$ cat src/rtl/genius_pkg.sv
// genius_pkg: shared definitions for the Genius game player-side logic.
//   COLOR_W / ADDR_W : widths of the one-hot colour bus and the sequence ROM address
//   state_t          : checker FSM states
//   FAIL_*           : fail_code values reported to the game controller
//   more_than_one    : true when a button vector has two or more bits set
package genius_pkg;

  localparam int COLOR_W = 4;
  localparam int ADDR_W  = 4;

  typedef enum logic [1:0] {
    IDLE         = 2'd0,
    ARM          = 2'd1,
    WAIT_PRESS   = 2'd2,
    WAIT_RELEASE = 2'd3
  } state_t;

  localparam logic [1:0] FAIL_NONE    = 2'b00;
  localparam logic [1:0] FAIL_WRONG   = 2'b01;
  localparam logic [1:0] FAIL_TIMEOUT = 2'b10;
  localparam logic [1:0] FAIL_MULTI   = 2'b11;

  // Clearing the lowest set bit leaves something only if another bit was set.
  function automatic logic more_than_one(input logic [COLOR_W-1:0] b);
    return (b & (b - COLOR_W'(1))) != '0;
  endfunction

endpackage

$ cat src/rtl/seq_check_if.sv
// seq_check_if: handshake between the player buttons, the sequence ROM and the game
// controller on one side (master) and the sequence checker (slave) on the other.
//   start, round_len   : round request from the controller
//   buttons            : debounced one-hot-ish player buttons
//   seq_addr/seq_color : sequence ROM address out, expected colour back (combinational)
//   busy, step_ok, round_pass, round_fail, fail_code : checker status
interface seq_check_if;
  import genius_pkg::*;

  logic               start;
  logic [ADDR_W-1:0]  round_len;
  logic [COLOR_W-1:0] buttons;
  logic [ADDR_W-1:0]  seq_addr;
  logic [COLOR_W-1:0] seq_color;
  logic               busy;
  logic               step_ok;
  logic               round_pass;
  logic               round_fail;
  logic [1:0]         fail_code;

  modport master (
    output start, round_len, buttons, seq_color,
    input  seq_addr, busy, step_ok, round_pass, round_fail, fail_code
  );

  modport slave (
    input  start, round_len, buttons, seq_color,
    output seq_addr, busy, step_ok, round_pass, round_fail, fail_code
  );

endinterface

$ cat src/rtl/seq_check_timer.sv
// step_timer: per-step idle counter for the sequence checker.
//   clk, rst  : clock, asynchronous active-high reset
//   i_clr     : synchronous clear (wins over i_en)
//   i_en      : count one cycle
//   o_expired : count has reached TIMEOUT_CYCLES-1
module step_timer #(
  parameter int TIMEOUT_CYCLES = 50_000_000,
  parameter int TMR_W          = $clog2(TIMEOUT_CYCLES)
) (
  input  logic clk,
  input  logic rst,
  input  logic i_clr,
  input  logic i_en,
  output logic o_expired
);

  localparam logic [TMR_W-1:0] LAST = TMR_W'(TIMEOUT_CYCLES - 1);

  logic [TMR_W-1:0] r_count;

  // Idle-cycle counter; the checker leaves the counting states once expired,
  // so the count never needs to saturate.
  always_ff @(posedge clk or posedge rst) begin
    if (rst) begin
      r_count <= '0;
    end else if (i_clr) begin
      r_count <= '0;
    end else if (i_en) begin
      r_count <= r_count + TMR_W'(1);
    end
  end

  assign o_expired = (r_count == LAST);

endmodule

$ cat src/rtl/seq_check.sv
// seq_check: walks the colour sequence ROM and compares each player press with
// the expected colour, reporting per-step success, round pass or round fail.
//   clk, rst : clock, asynchronous active-high reset
//   io_seq   : slave side of seq_check_if (start/round_len/buttons/seq_color in,
//              seq_addr/busy/step_ok/round_pass/round_fail/fail_code out)
module seq_check
  import genius_pkg::*;
#(
  parameter int TIMEOUT_CYCLES = 50_000_000,
  parameter int TMR_W          = $clog2(TIMEOUT_CYCLES)
) (
  input logic        clk,
  input logic        rst,
  seq_check_if.slave io_seq
);

  state_t             r_state;
  logic [COLOR_W-1:0] r_btn_q;
  logic [ADDR_W-1:0]  r_addr;
  logic [ADDR_W-1:0]  r_len;
  logic               r_busy;
  logic               r_step_ok;
  logic               r_pass;
  logic               r_fail;
  logic [1:0]         r_code;

  logic w_btn_idle;
  logic w_tmr_clr;
  logic w_tmr_en;
  logic w_expired;

  assign w_btn_idle = (r_btn_q == '0);
  // Clear on round start; also held clear while waiting for release, so the
  // next step starts counting from zero.
  assign w_tmr_clr  = ((r_state == IDLE) && io_seq.start) || (r_state == WAIT_RELEASE);
  // Only cycles with no button down count towards the step timeout.
  assign w_tmr_en   = ((r_state == ARM) || (r_state == WAIT_PRESS)) && w_btn_idle;

  step_timer #(
    .TIMEOUT_CYCLES (TIMEOUT_CYCLES),
    .TMR_W          (TMR_W)
  ) u_step_timer (
    .clk       (clk),
    .rst       (rst),
    .i_clr     (w_tmr_clr),
    .i_en      (w_tmr_en),
    .o_expired (w_expired)
  );

  // Single register stage on the buttons; the FSM only ever looks at r_btn_q.
  always_ff @(posedge clk or posedge rst) begin
    if (rst) begin
      r_btn_q <= '0;
    end else begin
      r_btn_q <= io_seq.buttons;
    end
  end

  // Checker FSM with registered status outputs.
  always_ff @(posedge clk or posedge rst) begin
    if (rst) begin
      r_state   <= IDLE;
      r_addr    <= '0;
      r_len     <= '0;
      r_busy    <= 1'b0;
      r_step_ok <= 1'b0;
      r_pass    <= 1'b0;
      r_fail    <= 1'b0;
      r_code    <= FAIL_NONE;
    end else begin
      r_step_ok <= 1'b0;
      r_pass    <= 1'b0;
      r_fail    <= 1'b0;
      case (r_state)
        IDLE: begin
          if (io_seq.start) begin
            r_addr  <= '0;
            r_code  <= FAIL_NONE;
            r_len   <= io_seq.round_len;
            r_busy  <= 1'b1;
            r_state <= ARM;
          end
        end
        ARM: begin
          // A button held over from before the round must be released first.
          if (w_btn_idle) begin
            r_state <= WAIT_PRESS;
          end
        end
        WAIT_PRESS: begin
          if (w_btn_idle) begin
            if (w_expired) begin
              r_fail  <= 1'b1;
              r_code  <= FAIL_TIMEOUT;
              r_busy  <= 1'b0;
              r_state <= IDLE;
            end
          end else if (more_than_one(r_btn_q)) begin
            r_fail  <= 1'b1;
            r_code  <= FAIL_MULTI;
            r_busy  <= 1'b0;
            r_state <= IDLE;
          end else if (r_btn_q == io_seq.seq_color) begin
            r_step_ok <= 1'b1;
            r_state   <= WAIT_RELEASE;
          end else begin
            r_fail  <= 1'b1;
            r_code  <= FAIL_WRONG;
            r_busy  <= 1'b0;
            r_state <= IDLE;
          end
        end
        WAIT_RELEASE: begin
          if (w_btn_idle) begin
            if (r_addr == r_len) begin
              r_pass  <= 1'b1;
              r_busy  <= 1'b0;
              r_state <= IDLE;
            end else begin
              r_addr  <= r_addr + ADDR_W'(1);
              r_state <= WAIT_PRESS;
            end
          end
        end
        default: begin
          r_busy  <= 1'b0;
          r_state <= IDLE;
        end
      endcase
    end
  end

  assign io_seq.seq_addr   = r_addr;
  assign io_seq.busy       = r_busy;
  assign io_seq.step_ok    = r_step_ok;
  assign io_seq.round_pass = r_pass;
  assign io_seq.round_fail = r_fail;
  assign io_seq.fail_code  = r_code;

endmodule
$ cat src/flat_wrapper.sv
// flat-port wrapper written by rule: the top's interface ports become plain ports
module seq_check_flat import genius_pkg::*;
#(
  parameter int TIMEOUT_CYCLES = 50_000_000,
  parameter int TMR_W          = $clog2(TIMEOUT_CYCLES)
)
  (clk, rst, io_seq_start, io_seq_round_len, io_seq_buttons, io_seq_seq_color, io_seq_seq_addr, io_seq_busy, io_seq_step_ok, io_seq_round_pass, io_seq_round_fail, io_seq_fail_code);
  seq_check_if io_seq_i ();
  input logic clk;
  input logic rst;
  input wire logic [$bits(io_seq_i.start)-1:0] io_seq_start;
  input wire logic [$bits(io_seq_i.round_len)-1:0] io_seq_round_len;
  input wire logic [$bits(io_seq_i.buttons)-1:0] io_seq_buttons;
  input wire logic [$bits(io_seq_i.seq_color)-1:0] io_seq_seq_color;
  output wire logic [$bits(io_seq_i.seq_addr)-1:0] io_seq_seq_addr;
  output wire logic [$bits(io_seq_i.busy)-1:0] io_seq_busy;
  output wire logic [$bits(io_seq_i.step_ok)-1:0] io_seq_step_ok;
  output wire logic [$bits(io_seq_i.round_pass)-1:0] io_seq_round_pass;
  output wire logic [$bits(io_seq_i.round_fail)-1:0] io_seq_round_fail;
  output wire logic [$bits(io_seq_i.fail_code)-1:0] io_seq_fail_code;
  assign io_seq_i.start = io_seq_start;
  assign io_seq_i.round_len = io_seq_round_len;
  assign io_seq_i.buttons = io_seq_buttons;
  assign io_seq_i.seq_color = io_seq_seq_color;
  assign io_seq_seq_addr = io_seq_i.seq_addr;
  assign io_seq_busy = io_seq_i.busy;
  assign io_seq_step_ok = io_seq_i.step_ok;
  assign io_seq_round_pass = io_seq_i.round_pass;
  assign io_seq_round_fail = io_seq_i.round_fail;
  assign io_seq_fail_code = io_seq_i.fail_code;
  seq_check #(.TIMEOUT_CYCLES(TIMEOUT_CYCLES), .TMR_W(TMR_W)) u_core (.clk(clk), .rst(rst), .io_seq(io_seq_i));
endmodule
$ cat config.mk
export PLATFORM = ihp-sg13g2
export DESIGN_NAME = seq_check_flat
export DESIGN_NICKNAME = d
export VERILOG_FILES = /design/src/rtl/genius_pkg.sv /design/src/rtl/seq_check_if.sv /design/src/rtl/seq_check_timer.sv /design/src/rtl/seq_check.sv /design/src/flat_wrapper.sv
export SDC_FILE = /design/constraint.sdc
export NUM_CORES = 1
export LEC_CHECK = 0
export BUFFER_PORTS_ARGS = -buffer_cell sg13g2_buf_2
export CAP_MARGIN = 20
export CORE_ASPECT_RATIO = 0.75
export CORE_MARGIN = 22
export CORE_UTILIZATION = 56
export CTS_BUF_LIST = sg13g2_buf_2 sg13g2_buf_4 sg13g2_buf_8
export DETAILED_ROUTE_END_ITERATION = 12
export GPL_TIMING_DRIVEN = 0
export PLACE_DENSITY = 0.86
export SETUP_SLACK_MARGIN = 0.5
export SLEW_MARGIN = 20
export SYNTH_ARGS = -nofsm -noshare
export SYNTH_HDL_FRONTEND = slang
export SYNTH_SLANG_ARGS = --single-unit
$ cat constraint.sdc
create_clock -name clk -period 1.6 [get_ports clk]
set_input_delay 0.16 -clock clk [delete_from_list [all_inputs] [get_ports clk]]
set_output_delay 0.16 -clock clk [all_outputs]
set_load 0.005 [all_outputs]
### Yosys cells after proc, flatten, opt, wreduce, memory -nomap -nowiden

Cells that the tools add are included.

| cells by class | value |
|---|---|
| add/sub/neg operators | 3 |
| bitwise gates (word level) | 1 |
| muxes and demuxes | 41 |
| equal/unequal tests | 13 |
| reductions and logical operators | 16 |

Operators with widths:

| operator | count |
|---|---|
| two-way mux 26 bit | 2 |
| adder 26 x 1 -> 26 bit (second input constant) | 1 |
| equality test 26 bit (second input constant) | 1 |
| two-way mux 2 bit | 13 |
| two-way mux 1 bit | 19 |
| two-way mux 4 bit | 3 |
| AND reduction 4 bit | 3 |
| equality test 4 bit | 2 |
| one-hot mux 2 bit (4 select lines) | 1 |
| one-hot mux 4 bit (2 select lines) | 1 |
| inequality test 2 bit (second input constant) | 3 |
| AND reduction 6 bit | 1 |
| nonzero test 2 bit | 3 |
| adder 4 x 1 -> 4 bit (second input constant) | 1 |
| bitwise AND 4 bit | 1 |
| equality test 2 bit (second input constant) | 2 |
| zero test 4 bit | 1 |
| inequality test 2 x 1 -> 1 bit (second input constant) | 2 |
| inequality test 4 x 3 -> 1 bit (second input constant) | 1 |
| one-hot mux 2 bit (2 select lines) | 1 |
| nonzero test 4 bit | 1 |
| subtractor 4 x 1 -> 4 bit (second input constant) | 1 |
| inequality test 3 bit (second input constant) | 1 |
| one-hot mux 1 bit (3 select lines) | 1 |
| other kinds (6) | 8 |

| word-level totals | value |
|---|---|
| logic and storage cells | 84 |
| bits in registers | 46 |
| input bits | 15 |
| output and inout bits | 10 |

### Longest topological paths before layout

Gate-level depths: netlist of the first run.

| depth | value |
|---|---|
| depth in word-level cells | 6 |
| depth in mapped cells | 7 |
| depth with buffers taken out | 5 |

### By module

Synthesis of the first run repeated with hierarchy kept, for this count alone.

| second synthesis, totals | value |
|---|---|
| cells, all modules | 249 |
| area total of the unflattened synthesis | 4,363.6 um^2 |

Modules (own cells, without submodules):

| module | seq. area each (um^2) | cells each | area each (um^2) | times used |
|---|---|---|---|---|
| step_timer | 1,273.7 | 152 | 2,569.2 | 1 |
| seq_check | 979.8 | 97 | 1,794.4 | 1 |

### Worst setup path before layout of the first run

Ideal clock, no wire load.

| timing path | value |
|---|---|
| path kind | register to register |
| from | register u_core.u_step_timer.r_count[3] |
| to | register u_core.u_step_timer.r_count[23] |
| buffers on the path | 1 |
| cell stages (with the launch flop) | 7 |
| arrival | 1,068 ps |
| period minus slack after synthesis | 1,198 ps |
| library setup time | 130 ps |
| path slack | 402 ps |
| required time | 1,470 ps |
| cells stage by stage | dfrbpq_1 and4_1 buf_1 nand4_1 nor4_1 mux2_1 nor3_1 |

| between the ends | value |
|---|---|
| word-level cells in the longest chain between the ends | 3 |

Ends and longest elaborated chain:

| item | line | source |
|---|---|---|
| start, declared | seq_check_timer.sv:19 | `logic [TMR_W-1:0] r_count;` |
| start signal, assigned | seq_check_timer.sv:29 | `r_count <= r_count + TMR_W'(1);` |
| adder 26 x 1 -> 26 bit | seq_check_timer.sv:29 |  |
| two-way mux 26 bit | seq_check_timer.sv:28 | `end else if (i_en) begin` |
| two-way mux 26 bit | seq_check_timer.sv:26 | `end else if (i_clr) begin` |

Every way passes these cells. The select of a mux whose other input is x is not followed.
A chain may end at the register's enable or synchronous reset.

### Worst setup path in the final report of the first run

| timing path | value |
|---|---|
| from | register u_core.r_state[1] |
| to | register u_core.u_step_timer.r_count[20] |

| between the ends | value |
|---|---|
| word-level cells in the longest chain between the ends | 4 |
| elaborated cells on any way between the ends | 10 |
| classes of those cells | eq/ne: 3; mux: 1; reduce/logical: 6 |

Ends and longest elaborated chain:

| item | line | source |
|---|---|---|
| start, declared | seq_check.sv:17 | `state_t r_state;` |
| start signal, assigned | seq_check.sv:62 | `r_state <= IDLE;` |
| start signal, assigned | seq_check.sv:81 | `r_state <= ARM;` |
| start signal, assigned | seq_check.sv:87 | `r_state <= WAIT_PRESS;` |
| equality test 2 x 1 -> 1 bit, or another cell as far along | seq_check.sv:37 | `assign w_tmr_en = ((r_state == ARM) \|\| (r_state == WAIT_PRESS)) && w_btn_idle;` |
| logical OR 1 bit / logical AND 1 bit (equally long branches) | seq_check.sv:37, seq_check.sv:35 |  |
| logical AND 1 bit / logical OR 1 bit (equally long branches) | seq_check.sv:37, seq_check.sv:35 |  |
| nonzero test 2 bit (no source line) / two-way mux 26 bit (equally long branches) | - |  |

Several ways; a longest one is shown, not always the timed one.

==> results of run 1 <==
[worst paths after layout]
kind,slack [ns],cells past startpoint,startpoint,end
min in group asynchronous,0.30,3,rst,u_core.u_step_timer.r_count[24]
max,0.28,11,u_core.r_state[1],u_core.u_step_timer.r_count[20]
max in group asynchronous,0.73,5,rst,u_core.io_seq.seq_addr[3]
max reg2reg,0.28,11,u_core.r_state[1],u_core.u_step_timer.r_count[20]
min,0.12,2,io_seq_round_len[1],u_core.r_len[1]
min reg2reg,0.34,1,u_core.r_len[1],u_core.r_len[1]
[per-stage QoR]
step	instance area (sq um)	instances	hold slack (ns)	setup TNS, ns
after detailed placement	4790	305	0.252	-0.600
final	6380	410	0.125	0
after global routing	6380	410	0.104	0
after floorplan	4460	265	0.192	0
after CTS	5690	370	0.00366	0
after global placement	4680	289	0.252	0
[sequential cells by signal, summed over array words and instances, names as in the netlist]
register                     count
u_core.io_seq.busy               1
u_core.io_seq.round_pass         1
u_core.io_seq.fail_code          2
u_core.io_seq.seq_addr           4
u_core.io_seq.round_fail         1
u_core.r_btn_q                   4
u_core.r_len                     4
u_core.r_state                   2
u_core.u_step_timer.r_count     26
u_core.io_seq.step_ok            1
[cell families (layout without fill, tap and decap cells)]
| family | after synthesis | count (layout) | share of synthesized area |
|---|---|---|---|
| xor gates and xnor gates | 25 | 25 | 0.0816 |
| AOI/OAI and AO/OA | 29 | 29 | 0.0661 |
| buffers and inverters | 21 | 166 | 0.0318 |
| muxes | 6 | 6 | 0.0245 |
| and+or+nand+nor | 138 | 138 | 0.289 |
| DFF | 46 | 46 | 0.507 |
[worst reg2reg max path, stage delays in order, from the launching register on]
cell and delay [ns]:
dfrbpq_1 0.20, buf_2 0.10, buf_8 0.08, or2_1 0.09
buf_1 0.09, nand2_2 0.07, buf_2 0.10, buf_8 0.09
buf_1 0.08, nand2_1 0.04, nand3_1 0.10, mux2_1 0.15
[report_power, final]
part	switching, mW	internal (mW)
logic	0.488	0.582
clock network	0.277	0.270
registers	0.0845	1.76
total	0.850	2.61
[layout make-up]
class | instances | area, sq um | area share
Clock inverter | 2 | 10.9 | 0.00171
Timing Repair Buffer | 129 | 1380 | 0.217
Multi-Input combinational cell | 198 | 2230 | 0.350
Sequential cell | 46 | 2280 | 0.358
Buffer | 11 | 238 | 0.0373
Inverter | 10 | 56.2 | 0.00882
Clock buffer | 14 | 176 | 0.0276
[cell usage in the layout, fill, tap and decap left out, types with 9 or more instances in the layout]
master / netlist / layout
nor2_1: 29 / 22
and2_1: 12 / 9
buf_4: 0 / 14
nand2_1: 23 / 15
xor2_1: 13 / 13
dfrbpq_2: 0 / 16
dfrbpq_1: 46 / 30
nand4_1: 13 / 13
buf_8: 0 / 19
xnor2_1: 12 / 12
buf_2: 4 / 44
buf_1: 7 / 69
nand3_1: 16 / 16
inv_1: 10 / 11
[per-layer routing]
metal	track usage	vias up
Metal1	-	1245
Metal2	0.213	1325
Metal3	0.111	269
Metal4	0.00572	0
Metal5	0	-
[repair_timing]
action,in CTS,in global routing
pin swaps,33,34
setup endpoints to repair,40,40
gates resized for setup,64,48
endpoints found under the hold margin,0,4
hold buffers,0,4
setup buffers,49,36
==> results.md, run 1 <==
| Stage | Item | Value |
| --- | --- | --- |
| run status | Run status | complete, no violations |
| route | Routed length on Metal2 | 6.21 mm |
| synthesis | Post-Synthesis Cells | 265 |
| route | Count of TritonRoute iterations in the first routing pass | 5 |
| grt | Number of antenna violations at the first check in global routing | 0 |
| synthesis | Fraction of synthesized cell area taken by the top area cell type | 0.507 |
| sta | Transition at the pin with the smallest max-transition slack | 0.303 ns |
| synthesis | Most instantiated flip-flop cell in the synthesis netlist | dfrbpq_1 |
| sta | Number of max-fanout violations in the final report | 0 |
| sta | Count of endpoints failing setup in the final report | 0 |
| synthesis | Number of flip-flops and latches in the synthesized netlist | 46 |
| power and ir drop | VDD IR max | 6130 uV |
| synthesis | Net Count, Synth | 280 |
| power and ir drop | Total power draw | 3.46 mW |
| clock tree | Latest clock arrival within the worst-skew pair | 0.24 ns |
| die | Total I/O pin count | 25 |
| die | Die X-Extent | 147 microns |
| grt | All-layer global routing usage | 0.0784 |
| route | Highest routing layer actually used | Metal4 |
| synthesis | Most common cell in the netlist | dfrbpq_1 |
| synthesis | Count of yosys warnings during synthesis | 1 |
| synthesis | Synthesized area divided by synthesized cell count | 16.8 sq um |
| flow run | Number of max-cap violations | 0 |
| clock tree | Num CTS Buffers | 9 |
| power and ir drop | Static power due to leakage | 150 nW |
| layout | Fraction of final layout cells with drive strength greater than 1 | 0.337 |
| sta | Tightest slew margin relative to the limit | 0.879 |
| route | Detailed-route vias per instance | 6.92 |
| route | Total Metal3 wirelength after detailed routing | 4.92 mm |
| die | Initial core utilization | 0.573 |
| setup path | CP cell instances | buf_2 -> buf_8 -> or2_1 -> buf_1 -> nand2_2 -> buf_2 -> buf_8 -> buf_1 -> nand2_1 -> nand3_1 -> mux2_1 |
| synthesis | Summed instance area of the synthesized netlist | 4450 sq um |
| route | Average wire per standard cell | 32.1 microns |
| synthesis | Cell taking the most area after synthesis | dfrbpq_1 |
| sta | Max-slew violation count | 0 |
| sta | Fin crit share | 0.825 |
| route | DR vias | 2839 |
| layout | Number of inserted filler cells in the final layout | 247 |
| grt | First-pass GRT wire length | 15.3 mm |
| route | Initial drt markers | 290 |
| die | Tapcells | 0 |
| die | Floorplan die height | 121 microns |
| layout | Net count, final | 420 |
| layout | Area growth from synthesis to layout | 43.5% |
| sta | Clock Skew | 0.0151 ns |
| clock tree | CTS HTree Levels | 3 |
| setup path | Data arrival time at the worst-slack endpoint | 1.44 ns |
| sta | Final Hold Fails | 0 |
| setup path | Cell at the slowest stage of the critical path | dfrbpq_1 |
| setup path | Startpoint type of the worst setup path | register |
| die | Die area | 17800 sq um |
| sta | Maximum frequency from static timing analysis | 758 MHz |
| place | DP Worst Slack | -0.0855 ns |
| route | DR WL Metal4 | 2.01 mm |
| clock tree | Clock input transition at the sequential cells of the worst setup and hold paths | 0.06 ns |
| clock tree | CTS max path bufs | 2 |
| route | Routed wire length | 13.1 mm |
| setup path | Number of buffers and inverters on the critical path | 6 |
| setup path | Worst setup path class | register to register |
| sta | Min Tclk post-route | 1.32 ns |
| setup path | Maximum fanout count along the critical path | 6 |
| place | HPWL reported at the end of detailed placement | 6.32 mm |
| setup path | Slowest stage delay, CP | 0.20 ns |
| grt | Vias in the first global route | 2332 |
| power and ir drop | Pwr dens | 542 nW/um^2 |
| clock tree | Sink Count | 46 |
| synthesis | Number of different library cells in the post-synthesis netlist | 29 |
| min path | Kind of path behind the tightest hold check | input pin to register |
| setup path | CP delay by family, top | buffers and inverters |
| sta | RSZ-0062 raised after global routing | yes |
| synthesis | Register area share after synthesis | 0.507 |
| grt | Maximum number of pins on one net before global-route repair | 9 |
| sta | Worst Slack Setup Final | 0.281 ns |
| place | Final weighted congestion of routability-driven global placement | 0.512 |
| die | # rows | 20 |
| clock tree | CTS tree | done |
| grt | Remaining Overflow, GRT | 0 |
| synthesis | Commonest cells in the synthesized netlist | 46 x dfrbpq_1, 29 x nor2_1, 23 x nand2_1 |
| setup path | Worst setup EP type | register |
| clock tree | Clk root buf | buf_4 |
| place | Buffers on Ports | 24 |
| route | DRC violations left | 0 |
| route | Antenna Violating Nets Remaining | 0 |
| setup path | Data required time of the critical path | 1.72 ns |
| die | Area inside the core boundary | 7770 sq um |
| layout | Post-Route Utilization | 0.821 |
| layout | Diode count | 0 |
| synthesis | Biggest area contributors in the synthesized netlist | dfrbpq_1 51%, nor2_1 4.7%, xor2_1 4.2% |
(Power assumes the default switching activity.)
==> run 2, diff against run 1 <==
--- a/config.mk
+++ b/config.mk
@@ -9,11 +9,11 @@
 export CAP_MARGIN = 20
 export CORE_ASPECT_RATIO = 0.75
 export CORE_MARGIN = 22
-export CORE_UTILIZATION = 56
+export CORE_UTILIZATION = 54
 export CTS_BUF_LIST = sg13g2_buf_2 sg13g2_buf_4 sg13g2_buf_8
 export DETAILED_ROUTE_END_ITERATION = 12
 export GPL_TIMING_DRIVEN = 0
-export PLACE_DENSITY = 0.86
+export PLACE_DENSITY = 0.87
 export SETUP_SLACK_MARGIN = 0.5
 export SLEW_MARGIN = 20
 export SYNTH_ARGS = -nofsm -noshare
==> constraint.sdc (replaced) <==
create_clock -name clk -period 1.1 [get_ports clk]
set_input_delay 0.11 -clock clk [delete_from_list [all_inputs] [get_ports clk]]
set_output_delay 0.11 -clock clk [all_outputs]
set_load 0.005 [all_outputs]
==> run 2 against run 1 <==
The run now ends with setup timing unresolved. Non-clock buffer count is 10 higher. Clock power is 47% higher. Sequential share of layout area is 1.7 points lower. Hold slack worse by 0.058 ns. Via count is 3.8% higher. Largest cell class unchanged.
==> results.md, run 2 (same netlist as run 1, synthesis figures left out) <==
| Stage | Item | Value |
| --- | --- | --- |
| sta | Tightest slew margin relative to the limit | 0.890 |
| route | Initial drt markers | 313 |
| sta | Aggregate negative setup slack | -4.50 ns |
| sta | Final Hold Fails | 0 |
| setup path | Worst setup path class | register to register |
| grt | Maximum number of pins on one net before global-route repair | 9 |
| power and ir drop | VDD IR max | 9720 uV |
| grt | Global-route Metal4 utilization | 0.00371 |
| die | Floorplan die height | 123 microns |
| layout | Net count, final | 430 |
| die | # rows | 20 |
| power and ir drop | Static power due to leakage | 153 nW |
| route | Routed wire length | 13.7 mm |
| place | Final weighted congestion of routability-driven global placement | 0.487 |
| power and ir drop | Clk pwr share | 0.152 |
| die | Tapcells | 0 |
| clock tree | Clk root buf | buf_4 |
| die | Area inside the core boundary | 7910 sq um |
| layout | Post-Route Utilization | 0.849 |
| run status | Run status | finished with violations |
| setup path | Startpoint type of the worst setup path | register |
| grt | First-pass GRT wire length | 17.6 mm |
| setup path | Setup slack of the most critical reg-to-reg path | -0.23 ns |
| route | DRC violations left | 0 |
| layout | Final standard cell area without fillers | 6710 sq um |
| sta | Max-slew violation count | 0 |
| sta | Maximum frequency from static timing analysis | 750 MHz |
| die | Die X-Extent | 149 microns |
| place | Buffers on Ports | 24 |
| min path | Kind of path behind the tightest hold check | input pin to register |
| power and ir drop | Pwr dens | 786 nW/um^2 |
| grt | Vias in the first global route | 2531 |
| clock tree | CTS tree | done |
| sta | Clock Skew | 0.0217 ns |
| clock tree | Num CTS Buffers | 9 |
| sta | Number of max-fanout violations in the final report | 0 |
| grt | Peak-usage layer in the global routing report | Metal2 |
| place | DP Worst Slack | -0.458 ns |
| sta | Worst Slack Setup Final | -0.233 ns |
| grt | Number of antenna violations at the first check in global routing | 0 |
| route | Antenna Violating Nets Remaining | 0 |
| layout | Max FFs per register | 26 |
| setup path | Data required time of the critical path | 1.23 ns |
| grt | All-layer global routing usage | 0.0851 |
| route | Average wire per standard cell | 32.5 microns |
| grt | GR Metal2 Demand/Resource | 0.223 |
| sta | Transition at the pin with the smallest max-transition slack | 0.276 ns |
| layout | Footprint of the flip-flops and latches | 2290 sq um |
| route | DR vias | 2947 |
| place | Placed cell area | 4890 sq um |
| route | Detailed-route vias per instance | 7.02 |
| die | Die area | 18200 sq um |
| sta | Min Tclk post-route | 1.33 ns |
| layout | Area growth from synthesis to layout | 51.0% |
| power and ir drop | Cell-internal power | 3.97 mW |
| layout | Most common cell after layout, fill and taps aside | buf_1 |
| layout | Number of inserted filler cells in the final layout | 212 |
| die | Total I/O pin count | 25 |
| clock tree | Sink Count | 46 |
| place | HPWL reported at the end of detailed placement | 6.20 mm |
| layout | Register bank with the most flops | u_core.u_step_timer.r_count |
| route | Count of TritonRoute iterations in the first routing pass | 4 |
| grt | Remaining Overflow, GRT | 0 |
| clock tree | Latest clock arrival within the worst-skew pair | 0.25 ns |
| sta | RSZ-0062 raised after global routing | yes |
| clock tree | CTS HTree Levels | 3 |
| layout | Multi-input logic area | 2240 sq um |
| sta | Fin crit share | 1.21 |
| layout | Diode count | 0 |
| power and ir drop | Flop pwr share | 0.508 |
| run status | Failing checks | setup timing |
| setup path | Maximum fanout count along the critical path | 2 |
| power and ir drop | Comb pwr share | 0.340 |
| setup path | Worst setup EP type | register |
| grt | Global routing Metal3 resource utilization | 0.125 |
| layout | Fraction of final layout cells with drive strength greater than 1 | 0.379 |
| sta | Count of endpoints failing setup in the final report | 35 |
| clock tree | CTS max path bufs | 2 |
| die | Initial core utilization | 0.562 |
| flow run | Number of max-cap violations | 0 |
| power and ir drop | Switching power share of the total | 0.248 |
| setup path | Data arrival time at the worst-slack endpoint | 1.46 ns |
| clock tree | Clock input transition at the sequential cells of the worst setup and hold paths | 0.07 ns |
| layout | Commonest cells after routing, fill and taps aside | 62 x buf_1, 55 x buf_2, 26 x dfrbpq_1 |
| power and ir drop | Power spent charging and discharging nets | 1.31 mW |
[run 2: cell types whose count changed in the layout (fill, tap and decap cells not counted), moves of 3 or more]
cell      delta
buf_8        +3
dfrbpq_2     +4
dfrbpq_1     -4
buf_16       +5
buf_2       +11
buf_1        -7
[run 2: final timing paths]
path	depth (start not counted)	startpoint	to
max	8	u_core.u_step_timer.r_count[4]	u_core.u_step_timer.r_count[18]
min	2	io_seq_round_len[1]	u_core.r_len[1]
max reg2reg	8	u_core.u_step_timer.r_count[4]	u_core.u_step_timer.r_count[18]
min reg2reg	1	u_core.io_seq.seq_addr[2]	u_core.io_seq.seq_addr[2]
max in group asynchronous	5	rst	u_core.r_state[1]
min in group asynchronous	3	rst	u_core.u_step_timer.r_count[9]
[run 2: power groups by stage]
stage	clock (mW)	combinational, mW	sequential (mW)
final	0.804	1.79	2.68
after global routing	0.861	1.88	2.69
after CTS	0.783	1.49	2.67
after detailed placement	0	0.808	2.69
after global placement	0	0.737	2.68
after floorplan	0	0.542	2.66
[run 2: repair_timing]
| item | 4_1_cts | 5_1_grt |
|---|---|---|
| hold buffers | 4 | 0 |
| hold endpoints to repair | 4 | 0 |
| setup buffers | 67 | 29 |
| pin swaps | 35 | 39 |
| setup endpoints to repair | 83 | 52 |
| gates resized for setup | 90 | 35 |
[run 2: cell type report]
class	instances	share of cell area
inverter	10	0.00892
clock inverter	2	0.00162
clock buffer	14	0.0262
buffer	11	0.0408
multi-input combinational	198	0.333
timing repair buffer	139	0.248
sequential	46	0.341
[run 2: worst max-delay path, stage by stage, from the launching register on]
cell and delay, ns:
dfrbpq_1 0.21, buf_8 0.09, buf_16 0.06, nand4_1 0.18, buf_1 0.13, nor3_2 0.11, nand3_1 0.16, or3_1 0.20
a21oi_1 0.08
[run 2: per-stage QoR]
step                      instances  hold slack [ns]  total power [mW]
after floorplan                 265            0.142              3.21
after global placement          289            0.201              3.42
after detailed placement        304            0.202              3.50
after CTS                       391           0.0605              4.95
after global routing            420           0.0463              5.44
final                           420           0.0668              5.28
[run 2: per-layer routing]
metal / up-vias / wire length [microns]
Metal5: - / 103
Metal1: 1268 / -
Metal2: 1372 / 6390
Metal3: 289 / 5190
Metal4: 18 / 1980
==> run 3, diff against run 2 <==
--- a/config.mk
+++ b/config.mk
@@ -5,6 +5,7 @@
 export SDC_FILE = /design/constraint.sdc
 export NUM_CORES = 1
 export LEC_CHECK = 0
+export ABC_AREA = 1
 export BUFFER_PORTS_ARGS = -buffer_cell sg13g2_buf_2
 export CAP_MARGIN = 20
 export CORE_ASPECT_RATIO = 0.75
==> run 3 against run 2 <==
The run still ends with setup timing unresolved. Synthesized cell count up 3.0%. Register-to-register slack got worse by 0.27 ns. Critical path depth grew 3. Largest cell class unchanged.
==> results.md, run 3 <==
| Stage | Item | Value |
| --- | --- | --- |
| run status | Run status | finished with violations |
| run status | Failing checks | setup timing |
| power and ir drop | VDD IR max | 10700 uV |
| place | Placed cell area | 4570 sq um |
| place | Final weighted congestion of routability-driven global placement | 0.511 |
| grt | Number of antenna violations at the first check in global routing | 0 |
| synthesis | Commonest cells in the synthesized netlist | 46 x dfrbpq_1, 44 x nand2_1, 42 x inv_1 |
| min path | Kind of path behind the tightest hold check | input pin to register |
| synthesis | Fraction of synthesized cell area taken by the top area cell type | 0.540 |
| synthesis | Cell taking the most area after synthesis | dfrbpq_1 |
| place | HPWL reported at the end of detailed placement | 5.27 mm |
| layout | Fraction of final layout cells with drive strength greater than 1 | 0.407 |
| sta | Final Hold Fails | 0 |
| synthesis | Most common cell in the netlist | dfrbpq_1 |
| place | DP Worst Slack | -0.372 ns |
| clock tree | Num CTS Buffers | 9 |
| sta | Clock Skew | 0.0129 ns |
| setup path | CP delay by family, top | simple AND/OR/NAND/NOR gates |
| power and ir drop | Static power due to leakage | 136 nW |
| layout | Number of inserted filler cells in the final layout | 224 |
| layout | Commonest cells after routing, fill and taps aside | 87 x buf_1, 45 x buf_2, 28 x nand2_1 |
| synthesis | Synthesized area divided by synthesized cell count | 15.3 sq um |
| layout | Most common cell after layout, fill and taps aside | buf_1 |
| setup path | Slowest stage delay, CP | 0.25 ns |
| sta | Number of max-fanout violations in the final report | 0 |
| grt | First-pass GRT wire length | 15.0 mm |
| layout | Post-Route Utilization | 0.827 |
| sta | Post-Route Hold Slack | 0.0648 ns |
| sta | Worst Slack Setup Final | -0.502 ns |
| die | Initial core utilization | 0.574 |
| route | Count of TritonRoute iterations in the first routing pass | 4 |
| clock tree | Sink Count | 46 |
| route | Detailed-route vias per instance | 6.48 |
| die | Die area | 17500 sq um |
| clock tree | Latest clock arrival within the worst-skew pair | 0.24 ns |
| setup path | Cell at the slowest stage of the critical path | nand4_1 |
| synthesis | Summed instance area of the synthesized netlist | 4170 sq um |
| place | Buffers on Ports | 24 |
| sta | Max-slew violation count | 0 |
| die | Tapcells | 0 |
| die | Die X-Extent | 146 microns |
| setup path | Worst setup path start | u_core.u_step_timer.r_count[5] |
| route | Antenna Violating Nets Remaining | 0 |
| grt | Maximum number of pins on one net before global-route repair | 9 |
| route | Initial drt markers | 259 |
| layout | Diode count | 0 |
| synthesis | Count of yosys warnings during synthesis | 1 |
| synthesis | Post-Synthesis Cells | 273 |
| synthesis | Register area share after synthesis | 0.540 |
| clock tree | CTS max path bufs | 2 |
| min path | Start point of the worst hold path | io_seq_round_len[2] |
| synthesis | Number of flip-flops and latches in the synthesized netlist | 46 |
| layout | Multi-input logic area | 1920 sq um |
| die | # rows | 19 |
| sta | Tightest slew margin relative to the limit | 0.895 |
| setup path | Worst setup EP type | register |
| route | Routed wire length | 12.3 mm |
| synthesis | Number of different library cells in the post-synthesis netlist | 26 |
| layout | Register bank with the most flops | u_core.u_step_timer.r_count |
| setup path | Number of buffers and inverters on the critical path | 3 |
| grt | Remaining Overflow, GRT | 0 |
| power and ir drop | Power spent charging and discharging nets | 1.52 mW |
| power and ir drop | Total power draw | 5.37 mW |
| layout | Net count, final | 439 |
| grt | Vias in the first global route | 2361 |
| clock tree | CTS HTree Levels | 3 |
| synthesis | Most instantiated flip-flop cell in the synthesis netlist | dfrbpq_1 |
| die | Floorplan die height | 120 microns |
| sta | Transition at the pin with the smallest max-transition slack | 0.264 ns |
| sta | Min Tclk post-route | 1.60 ns |
| setup path | CP cell instances | nand2_2 -> inv_1 -> nand4_1 -> buf_1 -> nor3_2 -> nand4_1 -> nor3_2 -> buf_2 -> nand3_1 -> nand2_1 -> nor2b_1 |
| die | Total I/O pin count | 25 |
| synthesis | Biggest area contributors in the synthesized netlist | dfrbpq_1 54%, nand2_1 7.6%, inv_1 5.5% |
| grt | All-layer global routing usage | 0.0767 |
| setup path | Worst r2r src | u_core.u_step_timer.r_count[5] |
| power and ir drop | Comb pwr share | 0.323 |
| setup path | Data arrival time at the worst-slack endpoint | 1.73 ns |
| clock tree | CTS tree | done |
| clock tree | Clock input transition at the sequential cells of the worst setup and hold paths | 0.05 ns |
| layout | Max FFs per register | 26 |
| route | Average wire per standard cell | 28.8 microns |
| power and ir drop | Cell-internal power | 3.84 mW |
| route | DR vias | 2773 |
| layout | Final standard cell area without fillers | 6010 sq um |
| sta | Fin crit share | 1.46 |
| die | Area inside the core boundary | 7270 sq um |
| power and ir drop | Flop pwr share | 0.530 |
| sta | Maximum frequency from static timing analysis | 624 MHz |
| sta | RSZ-0062 raised after global routing | yes |
| route | DRC violations left | 0 |
| power and ir drop | Switching power share of the total | 0.284 |
| power and ir drop | Pwr dens | 892 nW/um^2 |
| setup path | Maximum fanout count along the critical path | 4 |
| clock tree | Clk root buf | buf_4 |
| setup path | Startpoint type of the worst setup path | register |
| layout | Footprint of the flip-flops and latches | 2300 sq um |
| setup path | Data required time of the critical path | 1.22 ns |
| power and ir drop | Clk pwr share | 0.147 |
| synthesis | Net Count, Synth | 288 |
| sta | Count of endpoints failing setup in the final report | 37 |
| flow run | Number of max-cap violations | 0 |
| layout | Area growth from synthesis to layout | 44.1% |
| setup path | Worst setup path class | register to register |
run 3: worst paths after layout:
kind | endpoint | slack [ns] | depth (start not counted)
worst min register to register | u_core.u_step_timer.r_count[25] | 0.32 | 2
min in group asynchronous | u_core.r_len[3] | 0.26 | 3
worst max-delay path | u_core.u_step_timer.r_count[20] | -0.50 | 11
worst min-delay path | u_core.r_len[2] | 0.06 | 2
worst max register to register | u_core.u_step_timer.r_count[20] | -0.50 | 11
max in group asynchronous | u_core.u_step_timer.r_count[12] | 0.51 | 4
run 3: per-layer routing:
metal	vias up	wire (microns)	GRT usage	share of wire
Metal1	1224	-	-	-
Metal2	1282	5800	0.207	0.47
Metal3	267	4720	0.112	0.38
Metal4	0	1790	0.00246	0.15
Metal5	-	0	0	0
run 3: what timing repair did:
action | in CTS | in global routing
hold endpoints to repair | 4 | 0
pin swaps | 27 | 37
gates resized for setup | 49 | 57
hold buffers | 4 | 0
endpoints found under the setup margin | 67 | 72
setup buffers | 71 | 31
run 3: metrics by stage:
stage,setup TNS (ns),std cells
global route,-13.74,428
floorplan,-0.767,273
global placement,-5.21,297
detailed placement,-6.88,307
finish,-11.39,428
CTS,-4.94,397
run 3: kinds of logic (layout without fill, tap and decap cells):
logic type,Yosys count,count (layout),synth area share
multiplexers,4,4,0.0174
buffers and inverters,44,199,0.0582
AND/OR/NAND/NOR,134,134,0.275
flip-flops,46,46,0.540
XOR/XNOR,7,7,0.0243
AO/OA/AOI/OAI,38,38,0.0856
run 3: worst reg2reg max path, stage by stage, from the launching register on:
cell and delay, ns:
dfrbpq_1 0.22, nand2_2 0.09, inv_1 0.05, nand4_1 0.14, buf_1 0.11, nor3_2 0.13
nand4_1 0.25, nor3_2 0.20, buf_2 0.14, nand3_1 0.07, nand2_1 0.04, nor2b_1 0.03
run 3: area by class of cell:
cell class | instances | share of cell area
sequential | 46 | 0.382
multi-input combinational | 183 | 0.319
timing repair buffer | 140 | 0.217
inverter | 43 | 0.0507
clock buffer | 13 | 0.0278
clock inverter | 2 | 0.00181
buffer | 1 | 0.00121
run 3: power groups by stage:
stage	registers, mW	clock network, mW	logic (mW)
3_3_place_gp	2.81	0	0.943
5_1_grt	2.86	0.842	1.84
2_1_floorplan	2.80	0	0.666
6_report	2.84	0.788	1.73
4_1_cts	2.82	0.763	1.34
3_5_place_dp	2.83	0	0.994
